`src/rtl/controlador_entrada_saida_if.sv`:
```
// Bundle of control-unit strobes, board I/O and core-facing results for the in/out/hlt
// sequencer. The master side is the core plus board; the slave side is the controller.
interface controlador_entrada_saida_if #(
  parameter int unsigned DATA_W = 32,
  parameter int unsigned SW_W   = 16
);
  logic              in_req;
  logic              out_req;
  logic              hlt;
  logic [DATA_W-1:0] out_data;
  logic [SW_W-1:0]   switches;
  logic              btn_confirm;

  logic              stall;
  logic [DATA_W-1:0] in_data;
  logic              in_valid;
  logic [DATA_W-1:0] display;
  logic              waiting_input;
  logic              halted;

  modport master (
    output in_req,
    output out_req,
    output hlt,
    output out_data,
    output switches,
    output btn_confirm,
    input  stall,
    input  in_data,
    input  in_valid,
    input  display,
    input  waiting_input,
    input  halted
  );

  modport slave (
    input  in_req,
    input  out_req,
    input  hlt,
    input  out_data,
    input  switches,
    input  btn_confirm,
    output stall,
    output in_data,
    output in_valid,
    output display,
    output waiting_input,
    output halted
  );
endinterface

```
`src/rtl/controlador_entrada_saida.sv`:
```
// Sequencer for the in/out/hlt instructions: stalls the core while an `in` waits for a
// synchronized, debounced confirm press, latches `out` values and freezes the core on `hlt`.
module controlador_entrada_saida #(
  parameter int unsigned DATA_W     = 32,
  parameter int unsigned SW_W       = 16,
  parameter int unsigned DEB_CYCLES = 4
) (
  input logic                        clock,
  input logic                        reset,
  controlador_entrada_saida_if.slave bus_io
);

  localparam int unsigned CntW = (DEB_CYCLES > 1) ? $clog2(DEB_CYCLES) : 1;
  localparam logic [CntW-1:0] CntLast = CntW'(DEB_CYCLES - 1);

  localparam logic [2:0] StIdle        = 3'd0;
  localparam logic [2:0] StWaitRelease = 3'd1;
  localparam logic [2:0] StWaitPress   = 3'd2;
  localparam logic [2:0] StDebounce    = 3'd3;
  localparam logic [2:0] StDone        = 3'd4;
  localparam logic [2:0] StHalt        = 3'd5;

  if (SW_W > DATA_W) begin : gen_bad_sw_w
    $error("SW_W must not exceed DATA_W");
  end
  if (DEB_CYCLES < 1) begin : gen_bad_deb
    $error("DEB_CYCLES must be at least 1");
  end

  logic [2:0]        state_q, state_d;
  logic [CntW-1:0]   cnt_q, cnt_d;
  logic              btn_meta_q;
  logic              btn_s_q;
  logic [DATA_W-1:0] in_data_q, in_data_d;
  logic [DATA_W-1:0] display_q, display_d;

  always_ff @(posedge clock) begin
    if (reset) begin
      state_q    <= StIdle;
      cnt_q      <= '0;
      btn_meta_q <= 1'b0;
      btn_s_q    <= 1'b0;
      in_data_q  <= '0;
      display_q  <= '0;
    end else begin
      state_q    <= state_d;
      cnt_q      <= cnt_d;
      btn_meta_q <= bus_io.btn_confirm;
      btn_s_q    <= btn_meta_q;
      in_data_q  <= in_data_d;
      display_q  <= display_d;
    end
  end

  always_comb begin
    state_d   = state_q;
    cnt_d     = cnt_q;
    in_data_d = in_data_q;
    display_d = display_q;
    case (state_q)
      StIdle: begin
        if (bus_io.hlt) begin
          state_d = StHalt;
        end else if (bus_io.in_req) begin
          state_d = StWaitRelease;
        end else if (bus_io.out_req) begin
          display_d = bus_io.out_data;
        end
      end
      // A button still held from the previous capture must be released first.
      StWaitRelease: begin
        if (!btn_s_q) begin
          state_d = StWaitPress;
        end
      end
      StWaitPress: begin
        if (btn_s_q) begin
          state_d = StDebounce;
          cnt_d   = '0;
        end
      end
      StDebounce: begin
        if (!btn_s_q) begin
          state_d = StWaitPress;
        end else if (cnt_q == CntLast) begin
          in_data_d = DATA_W'(bus_io.switches);
          state_d   = StDone;
        end else begin
          cnt_d = cnt_q + 1'b1;
        end
      end
      StDone: begin
        state_d = StIdle;
      end
      StHalt: begin
        state_d = StHalt;
      end
      default: begin
        state_d = StIdle;
      end
    endcase
  end

  always_comb begin
    bus_io.stall         = 1'b0;
    bus_io.waiting_input = 1'b0;
    bus_io.halted        = 1'b0;
    bus_io.in_valid      = 1'b0;
    case (state_q)
      // The issuing cycle of an `in` or `hlt` is already stalled.
      StIdle: bus_io.stall = bus_io.in_req | bus_io.hlt;
      StWaitRelease, StWaitPress, StDebounce: begin
        bus_io.stall         = 1'b1;
        bus_io.waiting_input = 1'b1;
      end
      StDone: bus_io.in_valid = 1'b1;
      StHalt: begin
        bus_io.stall  = 1'b1;
        bus_io.halted = 1'b1;
      end
      default: bus_io.stall = 1'b0;
    endcase
  end

  assign bus_io.in_data = in_data_q;
  assign bus_io.display = display_q;

  assert property (@(posedge clock) disable iff (reset) bus_io.in_valid |-> !bus_io.stall);
  assert property (@(posedge clock) disable iff (reset) bus_io.halted |=> bus_io.halted);

endmodule

```
`src/flat_wrapper.sv`:
```
// flat-port wrapper written by rule: the top's interface ports become plain ports
module controlador_entrada_saida_flat 
#(
  parameter int unsigned DATA_W     = 32,
  parameter int unsigned SW_W       = 16,
  parameter int unsigned DEB_CYCLES = 4
)
  (clock, reset, bus_io_in_req, bus_io_out_req, bus_io_hlt, bus_io_out_data, bus_io_switches, bus_io_btn_confirm, bus_io_stall, bus_io_in_data, bus_io_in_valid, bus_io_display, bus_io_waiting_input, bus_io_halted);
  controlador_entrada_saida_if #(.DATA_W(DATA_W), .SW_W(SW_W)) bus_io_i ();
  input logic clock;
  input logic reset;
  input wire logic [$bits(bus_io_i.in_req)-1:0] bus_io_in_req;
  input wire logic [$bits(bus_io_i.out_req)-1:0] bus_io_out_req;
  input wire logic [$bits(bus_io_i.hlt)-1:0] bus_io_hlt;
  input wire logic [$bits(bus_io_i.out_data)-1:0] bus_io_out_data;
  input wire logic [$bits(bus_io_i.switches)-1:0] bus_io_switches;
  input wire logic [$bits(bus_io_i.btn_confirm)-1:0] bus_io_btn_confirm;
  output wire logic [$bits(bus_io_i.stall)-1:0] bus_io_stall;
  output wire logic [$bits(bus_io_i.in_data)-1:0] bus_io_in_data;
  output wire logic [$bits(bus_io_i.in_valid)-1:0] bus_io_in_valid;
  output wire logic [$bits(bus_io_i.display)-1:0] bus_io_display;
  output wire logic [$bits(bus_io_i.waiting_input)-1:0] bus_io_waiting_input;
  output wire logic [$bits(bus_io_i.halted)-1:0] bus_io_halted;
  assign bus_io_i.in_req = bus_io_in_req;
  assign bus_io_i.out_req = bus_io_out_req;
  assign bus_io_i.hlt = bus_io_hlt;
  assign bus_io_i.out_data = bus_io_out_data;
  assign bus_io_i.switches = bus_io_switches;
  assign bus_io_i.btn_confirm = bus_io_btn_confirm;
  assign bus_io_stall = bus_io_i.stall;
  assign bus_io_in_data = bus_io_i.in_data;
  assign bus_io_in_valid = bus_io_i.in_valid;
  assign bus_io_display = bus_io_i.display;
  assign bus_io_waiting_input = bus_io_i.waiting_input;
  assign bus_io_halted = bus_io_i.halted;
  controlador_entrada_saida #(.DATA_W(DATA_W), .SW_W(SW_W), .DEB_CYCLES(DEB_CYCLES)) u_core (.clock(clock), .reset(reset), .bus_io(bus_io_i));
endmodule
```
`config.mk`:
```
export PLATFORM = asap7
export DESIGN_NAME = controlador_entrada_saida_flat
export DESIGN_NICKNAME = d
export VERILOG_FILES = /design/src/rtl/controlador_entrada_saida_if.sv /design/src/rtl/controlador_entrada_saida.sv /design/src/flat_wrapper.sv
export SDC_FILE = /design/constraint.sdc
export NUM_CORES = 1
export LEC_CHECK = 0
export BUFFER_PORTS_ARGS = -buffer_cell BUFx3_ASAP7_75t_R
export CORE_MARGIN = 2
export CORE_UTILIZATION = 45
export CORNER = TC
export DETAILED_ROUTE_END_ITERATION = 8
export PLACE_DENSITY = 0.76
export SYNTH_ARGS = -nofsm -noshare
export SYNTH_HDL_FRONTEND = slang
export SYNTH_SLANG_ARGS = --single-unit
```
`constraint.sdc`:
```
# times in ps, capacitances in fF
create_clock -name clock -period 580 [get_ports clock]
set_input_delay 0 -clock clock [delete_from_list [all_inputs] [get_ports clock]]
set_output_delay 0 -clock clock [all_outputs]
set_load 0.5 [all_outputs]
```
=== After elaboration in Yosys (flattened, before gate mapping) ===
Index checks and enable logic that the tools add are counted.

* $add $sub $neg: 1
* Multiply operators: 0
* Div/mod/pow operators: 0
* $lt $le $gt $ge: 0
* Equality and inequality tests: 12
* Shift operators: 0
* Muxes and demuxes: 15
* Bitwise logic cells: 3
* Reductions and logical operators: 8

{| class="wikitable"
|+ Operators with widths
! kind !! count
|-
| 3-bit two-way mux || 6
|-
| 3-bit case mux with 5 select lines || 1
|-
| 4-bit AND reduction || 3
|-
| 3-bit by 2-bit equality test with 1-bit output (second input constant) || 2
|-
| 3-bit equality test (second input constant) || 2
|-
| 2-bit two-way mux || 3
|-
| 3-bit inequality test (second input constant) || 2
|-
| 2-bit by 1-bit inequality test with 1-bit output (second input constant) || 2
|-
| 2-bit inequality test (second input constant) || 2
|-
| 2-bit case mux with 2 select lines || 1
|-
| 4-bit OR reduction || 1
|-
| 3-bit by 1-bit equality test with 1-bit output (second input constant) || 1
|-
| 3-bit zero test || 1
|-
| 1-bit two-way mux || 3
|-
| 3-bit AND reduction || 1
|-
| 3-bit OR reduction || 1
|-
| 2-bit by 1-bit adder with 2-bit output (second input constant) || 1
|-
| 2-bit equality test (second input constant) || 1
|-
| 1-bit NOT || 2
|-
| 1-bit case mux with 2 select lines || 1
|-
| 2-bit nonzero test || 1
|-
| 1-bit OR || 1
|}

* Register bits: 55
* Latch bits: 0
* RAM bits: 0
* Memory bits (read-only): 0
* Input bits: 54
* Output and inout bits: 68
* Logic and storage cells: 45
* Memories: 0

=== Longest topological paths before layout ===
Gate-level depths: netlist (run 1).

* Depth after elaboration: 4
* Gate-level depth with buffers: 7
* Mapped depth without buffers: 4

=== Least setup slack after synthesis (run 1) ===
No wires, ideal clock.

* Kind: register to register
* Start point: register u_core.state_q[1]
* End point: register u_core.in_data_q[11] (netlist: u_core.bus_io.in_data[11])
* Setup time: 20.1 ps
* Data arrival time: 229.1 ps
* Data required time: 559.9 ps
* Setup slack: 330.8 ps
* Stages on the path, launching flop included: 8
* Buffers on the path: 3
* Period minus slack after synthesis: 249.2 ps
* Cell sequence: DFFHQNx1 > BUFx6f > OR2x2 > OR5x1 > BUFx6f > BUFx6f > NAND2x1 > OA211x2

* Word-level cells in the longest chain between the ends: 2

{| class="wikitable"
|+ RTL lines
! element !! RTL line !! source
|-
| start: declaration || controlador_entrada_saida.sv:30 || <nowiki>logic [2:0] state_q, state_d;</nowiki>
|-
| start signal: assignment || controlador_entrada_saida.sv:39 || <nowiki>state_q <= StIdle;</nowiki>
|-
| start signal: assignment || controlador_entrada_saida.sv:46 || <nowiki>state_q <= state_d;</nowiki>
|-
| 3-bit by 2-bit equality test with 1-bit output || controlador_entrada_saida.sv:60 || <nowiki>case (state_q)</nowiki>
|-
| 3-bit AND reduction (no source line) || n/a ||
|-
| end signal: assignment || controlador_entrada_saida.sv:50 || <nowiki>in_data_q <= in_data_d;</nowiki>
|-
| end: declaration || controlador_entrada_saida.sv:34 || <nowiki>logic [DATA_W-1:0] in_data_q, in_data_d;</nowiki>
|}

Every way passes these cells.
A chain may end at the register's enable or synchronous reset.

=== Final worst setup path (run 1) ===
* Start point: register u_core.state_q[2]
* End point: register u_core.in_data_q[5] (netlist: u_core.bus_io.in_data[5])

Same word-level chain as after synthesis.

==> flow_summary.ini, run 1 <==
[sta]
max_clock_freq_ghz = 2.61
setup_viol = 0
clock_skew_ps = 5.41
maxSlewHeadroom_pct = 18.7
fin_hold_ws_ps = 3.73
worstMarginPinSlew_ps = 260
rsz0062_at_grt = no
setup_tns_ps = 0
period_share_pct = 66.1
hold_violations = 0
period_needed_ps = 383
slew_viol_final = 0

[floorplan]
chipWidth_um = 12.8
die_area_um2 = 165
io-pin-count = 122
die_y_um = 12.8
num_rows = 32
initial_core_util_pct = 46.6
coreArea_um2 = 75.6

[worst_setup_path]
cp_slowest_cell = OR5x1
rrSetupSlack_ps = 197
max_stage_delay_ps = 148
crit_type = register to register
critPathCaptureType = register
worst-path-max-fanout = 32
cp.required_ps = 627
cp.arrival_ps = 430
crit_chain = INVx1 > OR5x1 > NAND2x1 > OA211x2 > BUFx2
start_kind = register

[yosys]
syn_avg_cell_area_um2 = 0.126
yosysUniqueCellTypes = 25
synth-seq-cells = 55
syn_area_um2 = 35.2
syn-instance-count = 279
yosysWarningCount = 1
synth-seq-area-share_pct = 45.5

[finish]
instances_no_fill = 589
area_growth_pct = 57.8
fin_nets = 579
n_fill_cell = 383
design_area_um2 = 55.6
diodes = 0
layout-drive-gt1-share_pct = 62.3

[drt]
wl_m2_um = 331
route.detailed.drc = 0
vias = 3248
dr.pass1.iters = 3
ant_nets = 0
avgViaCountPerCell = 5.51
wl_per_cell_um = 1.68
wl_m4_um = 112
drt-total-wl_um = 988
drt-initial-drc-count = 100
wl_m3_um = 475

[grt]
gr-usage-m2_pct = 12.9
gr-total-overflow = 0
grtUsageTotal_pct = 6.70
m3_usage_pct = 13.6
grt_pass1_vias = 3030
grt.busiest_layer = M3
grt_max_degree = 65
gr-usage-m4_pct = 3.58
grt_pass1_wl_um = 1460

[place]
io_buffers = 105
dpl.hpwl_um = 633
dpl.cell_count = 430
gp_congestion = 0.552
placed_cell_area_um2 = 44.0

[cts]
htreeDepth = 2
cts_root_buffer = BUFx2
insertion_delay_ps = 57
cts_num_sinks = 55
cts_resized = 0
cts_made_buffers = 5
tritoncts = done
path_clk_slew_ps = 46
clock_path_buffers = 2

[power_and_ir_drop]
vdd_drop_max_mv = 1.55
leakage_nw = 57.3
p_per_area_nw_per_um2 = 5320

[job]
cap_violations = 0

[outcome]
outcome = finished clean

[worst_hold_path]
hold_path_class = input pin to register
state kept, by name (all words and copies together) (netlist names):
signal                 flops
u_core.btn_meta_q          1
u_core.btn_s_q             1
u_core.bus_io.display     32
u_core.bus_io.in_data     16
u_core.cnt_q               2
u_core.state_q             3
cells in the mapped netlist:
master / count / share of area, %
AOI221x1: 1 / 0.58
BUFx3: 4 / 0.99
OA211x2: 51 / 17
OR3x1: 2 / 0.50
OR4x1: 2 / 0.58
AND3x1: 2 / 0.50
AO21x1: 5 / 1.2
OR2x2: 2 / 0.50
INVx1: 54 / 6.7
DFFHQNx1: 55 / 46
AND2x2: 5 / 1.2
AO221x1: 1 / 0.41
OA21x2: 3 / 0.87
AO22x1: 1 / 0.37
OR5x1: 1 / 0.33
NOR2x1: 5 / 1.2
BUFx2: 25 / 5.2
NAND2x1: 50 / 12
BUFx6f: 3 / 1.2
BUFx12f: 1 / 0.75
OAI21x1: 1 / 0.33
TIELOx1: 1 / 0.12
BUFx4f: 2 / 0.66
AOI211x1: 1 / 0.50
AND4x1: 1 / 0.29
final timing paths:
| check | from | end | cells after the start |
|---|---|---|---|
| worst max-delay path | u_core.state_q[2] | u_core.bus_io.in_data[5] | 5 |
| worst min-delay path | reset | u_core.cnt_q[1] | 5 |
| worst max register to register | u_core.state_q[2] | u_core.bus_io.in_data[5] | 5 |
| worst min register to register | u_core.btn_meta_q | u_core.btn_s_q | 2 |
what timing repair did:
action	CTS	global route
hold buffers	103	49
endpoints found under the hold margin	54	17
setup buffers	0	0
placed cells by master, fill, tap and decap left out:
cell,synthesis,layout
OAI21x1,1,1
OA21x2,3,3
NOR2x1,5,5
AOI221x1,1,1
AND3x1,2,2
BUFx3,4,107
OR2x2,2,2
INVx1,54,54
DFFHQNx1,55,55
NAND2x1,50,50
AOI211x1,1,1
INVx3,0,1
AO221x1,1,1
AO21x1,5,5
AO22x1,1,1
AND2x2,5,5
BUFx2,25,158
OR4x1,2,2
AND4x1,1,1
OA211x2,51,51
OR3x1,2,2
OR5x1,1,1
TIELOx1,1,16
per-stage QoR:
stage | worst slack [ps] | util [%] | power (mW)
detailed placement | 226 | 58.2 | 0.235
global route | 183 | 73.5 | 0.306
global placement | 234 | 58.2 | 0.234
floorplan | 331 | - | 0.211
CTS | 205 | 68.8 | 0.291
finish | 197 | 73.5 | 0.295
cell type report:
type | count | area [µm²] | share of cell area [%]
clock inverters | 1 | 0.0729 | 0.131
inverters | 54 | 2.36 | 4.25
multi-input cells | 134 | 13.7 | 24.6
repair buffers | 259 | 20.4 | 36.8
flip-flops and latches | 55 | 16.0 | 28.9
well taps | 64 | 1.87 | 3.36
clock buffers | 6 | 0.437 | 0.787
tie cells | 16 | 0.700 | 1.26
power breakdown:
group | leakage, nW | switching (mW) | total [mW] | internal (mW)
combinational | 44.7 | 0.0412 | 0.107 | 0.0659
clock | 0.486 | 0.0333 | 0.0446 | 0.0113
sequential | 12.1 | 0.0125 | 0.144 | 0.131
kinds of logic after synthesis:
group	after synthesis	synth area share (%)
AO/OA/AOI/OAI	64	21.2
buffers and inverters	89	15.5
flip-flops	55	45.5
other	1	0.124
AND/OR/NAND/NOR	70	17.6
metal layers:
layer	share of wire [%]	up-vias
M1	-	1355
M2	34	1630
M3	48	190
M4	11	71
M5	7.0	2
M6	0	0
M7	0	-
critical path, delay by kind of cell, from the launching register on:
family,cells,cell delay [ps]
buffers and inverters,2,69
DFF,1,78
and+or+nand+nor,2,185
AOI/OAI and AO/OA,1,33
No activity file was read; power rests on OpenSTA's default activity.
==> inputs of run 2 (changes only) <==
CORE_UTILIZATION = 44   (was 45)
PLACE_DENSITY = 0.78   (was 0.76)
clock period = 330 ps   (was 580 ps; I/O delays follow)
==> run 2 against run 1 <==
Total power is 87% higher. Sequential cell count stayed put. Register-to-register slack worse by 180 ps. Setup slack worse by 180 ps. Clock skew is 0.85 ps higher. Critical path depth is 1 higher. Critical endpoint is now u_core.bus_io.display[30]. Largest cell class unchanged.
==> flow_summary.ini, run 2 (same netlist as run 1, synthesis figures left out) <==
[sta]
slew_viol_final = 0
hold_violations = 0
period_needed_ps = 311
maxSlewHeadroom_pct = 63.5
clock_skew_ps = 6.26
period_share_pct = 94.3
rsz0062_at_grt = no
setup_tns_ps = 0
setup_viol = 0
max_clock_freq_ghz = 3.21
worstMarginPinSlew_ps = 117

[cts]
insertion_delay_ps = 59
clock_path_buffers = 2
cts_made_buffers = 5
postCtsSetupBuffers = 0
cts_root_buffer = BUFx2
htreeDepth = 2
path_clk_slew_ps = 49
tritoncts = done
cts_num_sinks = 55

[floorplan]
coreArea_um2 = 76.5
die_y_um = 12.9
io-pin-count = 122
initial_core_util_pct = 46.0
die_area_um2 = 168
num_rows = 32
chipWidth_um = 12.9

[finish]
layout_commonest_cell = BUFx2
n_fill_cell = 377
multiInputGateArea_um2 = 13.7
final_cell_mix = BUFx2 (159), BUFx3 (109), DFFHQNx1 (55)
diodes = 0
largest_reg_flops = 32
layout-drive-gt1-share_pct = 62.6
seq_area_um2 = 16.0
fin_nets = 584
area_growth_pct = 60.2

[grt]
grtUsageTotal_pct = 6.69
gr-usage-m2_pct = 13.3
grt_max_degree = 65
grt_pass1_wl_um = 1470
m3_usage_pct = 13.2
gr-usage-m4_pct = 3.62
grt_pass1_vias = 2993
gr-total-overflow = 0
grt.busiest_layer = M2

[worst_setup_path]
cp_top_family = simple AND/OR/NAND/NOR gates
crit_buf_inv = 2
max_stage_delay_ps = 93
critPathCaptureType = register
cp.required_ps = 378
cp_common_cell = NAND2x1
cp.arrival_ps = 359
crit_type = register to register
start_kind = register
crit_chain = NAND2x1 > OR4x1 > BUFx6f > NAND2x1 > OA211x2 > BUFx2
worst-path-max-fanout = 64
cp_slowest_cell = DFFHQNx1

[power_and_ir_drop]
vdd_drop_max_mv = 3.68
p_int_mw = 0.394
power_mw = 0.552
p_sw_mw = 0.157
p_seq_share_pct = 45.8
leakage_nw = 58.8
clockPowerShare_pct = 19.8
p_comb_share_pct = 34.4
swShare_pct = 28.5
p_per_area_nw_per_um2 = 9780

[place]
dpl.hpwl_um = 647
gp_congestion = 0.546
io_buffers = 105

[drt]
route.detailed.drc = 0
drt-initial-drc-count = 59
drt-total-wl_um = 1010
wl_m2_um = 346
ant_nets = 0
wl_per_cell_um = 1.70
avgViaCountPerCell = 5.58
dr.pass1.iters = 4
wl_m4_um = 115
vias = 3313
wl_m3_um = 472

[outcome]
outcome = finished clean

[job]
cap_violations = 0

[worst_hold_path]
hold_path_class = input pin to register
## run 2: worst register-to-register path, stage by stage (launching register included)
cell and delay, ps:
DFFHQNx1 93, NAND2x1 25, OR4x1 45, BUFx6f 41, NAND2x1 47, OA211x2 30
BUFx2 18
## run 2: what timing repair did
| item | in CTS | in global routing |
|---|---|---|
| hold endpoints to repair | 54 | 19 |
| hold buffers | 101 | 53 |
| resized for setup | 0 | 0 |
## run 2: power groups by stage
stage          combinational (mW)  sequential (mW)  clock [mW]
6_report                    0.190            0.253       0.109
5_1_grt                     0.201            0.255       0.116
4_1_cts                     0.175            0.253       0.111
3_5_place_dp                0.152            0.262           0
3_3_place_gp                0.150            0.262           0
2_1_floorplan               0.118            0.252           0
## run 2: per-stage QoR
step	hold WS, ps	setup WS (ps)	cells	area, µm²	util, %
finish	5.46	18.7	594	56.4	73.7
detailed placement	18.1	48.9	433	44.3	57.9
global route	3.95	9.52	594	56.4	73.7
CTS	-37.0	28.8	541	52.5	68.7
global placement	18.4	53.4	433	44.3	57.9
floorplan	-4.50	80.8	294	35.9	-
## run 2: path summary, 6_finish.rpt
kind / startpoint / end / slack, ps / cells past startpoint
worst max-delay path: u_core.state_q[0] / u_core.bus_io.display[30] / 19 / 6
worst min-delay path: bus_io_hlt / u_core.state_q[2] / 5 / 5
worst max register to register: u_core.state_q[0] / u_core.bus_io.display[30] / 19 / 6
worst min register to register: u_core.btn_meta_q / u_core.btn_s_q / 61 / 2
## run 2: cell type report
type / instances / area share (%)
multi-input combinational: 134 / 24.2
tie: 16 / 1.24
sequential: 55 / 28.4
clock inverter: 1 / 0.129
clock buffer: 6 / 1.42
timing repair buffer: 264 / 37.1
inverter: 54 / 4.19
tap: 64 / 3.31
## run 2: per-layer routing
layer  share of wire [%]  up-vias
M1                     -     1365
M2                    34     1668
M3                    47      201
M4                    11       79
M5                   7.6        0
M6                     0        0
M7                     0        -
==> inputs of run 3 (changes only) <==
--- a/config.mk
+++ b/config.mk
@@ -9,6 +9,6 @@
 export CORE_MARGIN = 2
-export CORE_UTILIZATION = 44
+export CORE_UTILIZATION = 45
 export CORNER = TC
 export DETAILED_ROUTE_END_ITERATION = 8
-export PLACE_DENSITY = 0.78
+export PLACE_DENSITY = 0.76
 export SYNTH_ARGS = -nofsm -noshare
==> constraint.sdc (replaced) <==
# times in ps, capacitances in fF
create_clock -name clock -period 387 [get_ports clock]
set_input_delay 0 -clock clock [delete_from_list [all_inputs] [get_ports clock]]
set_output_delay 0 -clock clock [all_outputs]
set_load 2 [all_outputs]
==> run 3 against run 2 <==
Design area hardly changed. Clock skew decreased by 1.2 ps. Sequential share of layout area about the same. Count of clock-buffer cells in the layout increased by 2. Hold slack improved by 1.4 ps. Critical path depth unchanged. Setup slack better by 41 ps. Final cell count shrank 0.17%.
==> flow_summary.ini, run 3 (same netlist as run 1, synthesis figures left out) <==
[floorplan]
io-pin-count = 122
die_y_um = 12.8
chipWidth_um = 12.8
num_rows = 32
coreArea_um2 = 75.6
die_area_um2 = 165
initial_core_util_pct = 46.6

[finish]
diodes = 0
fin_nets = 582
layout_commonest_cell = BUFx2
multiInputGateArea_um2 = 13.7
design_area_um2 = 56.4
largest_reg_flops = 32
n_fill_cell = 367
area_growth_pct = 60.3
layout-drive-gt1-share_pct = 62.6
final_cell_mix = BUFx2 (160), BUFx3 (107), DFFHQNx1 (55)
seq_area_um2 = 16.0

[worst_setup_path]
critPathCaptureType = register
crit_chain = INVx1 > OR4x1 > BUFx6f > NAND2x1 > OA211x2 > BUFx2
reg2reg_depth = 6
crit_type = register to register
start_kind = register
cp.arrival_ps = 376
max_stage_delay_ps = 78
cp.required_ps = 436
cp_slowest_cell = DFFHQNx1
worst-path-max-fanout = 64

[sta]
worstMarginPinSlew_ps = 142
maxSlewHeadroom_pct = 55.8
period_share_pct = 84.4
max_clock_freq_ghz = 3.06
period_needed_ps = 327
clock_skew_ps = 5.02
hold_violations = 0
setup_tns_ps = 0
rsz0062_at_grt = no
slew_viol_final = 0
setup_slack_ps = 60.2
setup_viol = 0

[drt]
wl_m2_um = 326
drt-initial-drc-count = 77
dr.pass1.iters = 2
avgViaCountPerCell = 5.60
wl_per_cell_um = 1.72
ant_nets = 0
wl_m4_um = 128
route.detailed.drc = 0
wl_m3_um = 496
vias = 3323
drt-total-wl_um = 1020

[power_and_ir_drop]
leakage_nw = 58.8
vdd_drop_max_mv = 3.34
p_per_area_nw_per_um2 = 8740

[cts]
insertion_delay_ps = 58
path_clk_slew_ps = 47
cts_made_buffers = 5
tritoncts = done
clock_path_buffers = 2
cts_num_sinks = 55
cts_resized = 0
htreeDepth = 2
cts_root_buffer = BUFx2

[outcome]
outcome = finished clean

[place]
placed_cell_area_um2 = 44.1
dpl_worst_slack_ps = 96.9
dpl.hpwl_um = 636
gp_congestion = 0.542
io_buffers = 105

[worst_hold_path]
whs_path_depth = 5
hold_path_class = input pin to register

[grt]
grt_pass1_vias = 3070
grt_pass1_wl_um = 1490
gr-total-overflow = 0
grtUsageTotal_pct = 6.85
grt_max_degree = 65

[job]
cap_violations = 0
-- run 3: path summary, 6_finish.rpt --
path                                   startpoint                         to  slack (ps)
worst max-delay path            u_core.state_q[2]  u_core.bus_io.display[10]          60
worst min-delay path                   bus_io_hlt          u_core.state_q[2]           7
worst max register to register  u_core.state_q[2]  u_core.bus_io.display[10]          60
worst min register to register  u_core.btn_meta_q             u_core.btn_s_q          65
-- run 3: per-layer routing --
layer	vias up	global-route usage [%]
M2	1671	13.1
M6	0	0
M5	2	2.49
M4	80	3.92
M3	208	13.9
M1	1362	-
M7	-	0
-- run 3: critical path, delay by kind of cell, from the launching register on --
| family | cells | cell delay (ps) |
|---|---|---|
| AOI/OAI and AO/OA | 1 | 31 |
| DFF | 1 | 78 |
| and+or+nand+nor | 2 | 77 |
| buffers and inverters | 3 | 109 |
-- run 3: what timing repair did --
action / in CTS / in global routing
hold buffers: 101 / 53
setup buffers: 0 / 0
hold endpoints to repair: 54 / 19
endpoints found under the setup margin: 0 / 0
-- run 3: final cells by class --
class / instances / area share, %
tie: 16 / 1.24
sequential: 55 / 28.4
timing repair buffer: 262 / 36.7
tap: 64 / 3.31
clock buffer: 8 / 1.91
multi-input combinational: 134 / 24.2
inverter: 54 / 4.18
-- run 3: power breakdown --
group	switching, mW	internal, mW
sequential	0.0193	0.197
combinational	0.0735	0.0989
clock	0.0528	0.0521
total	0.146	0.348
-- run 3: per-stage QoR --
step	util, %	hold WS, ps	total power [mW]	instances
floorplan	-	-4.50	0.327	294
global placement	58.4	18.5	0.362	431
detailed placement	58.4	18.3	0.363	431
CTS	69.6	-36.6	0.483	540
global route	74.7	2.38	0.509	593
finish	74.7	6.88	0.493	593
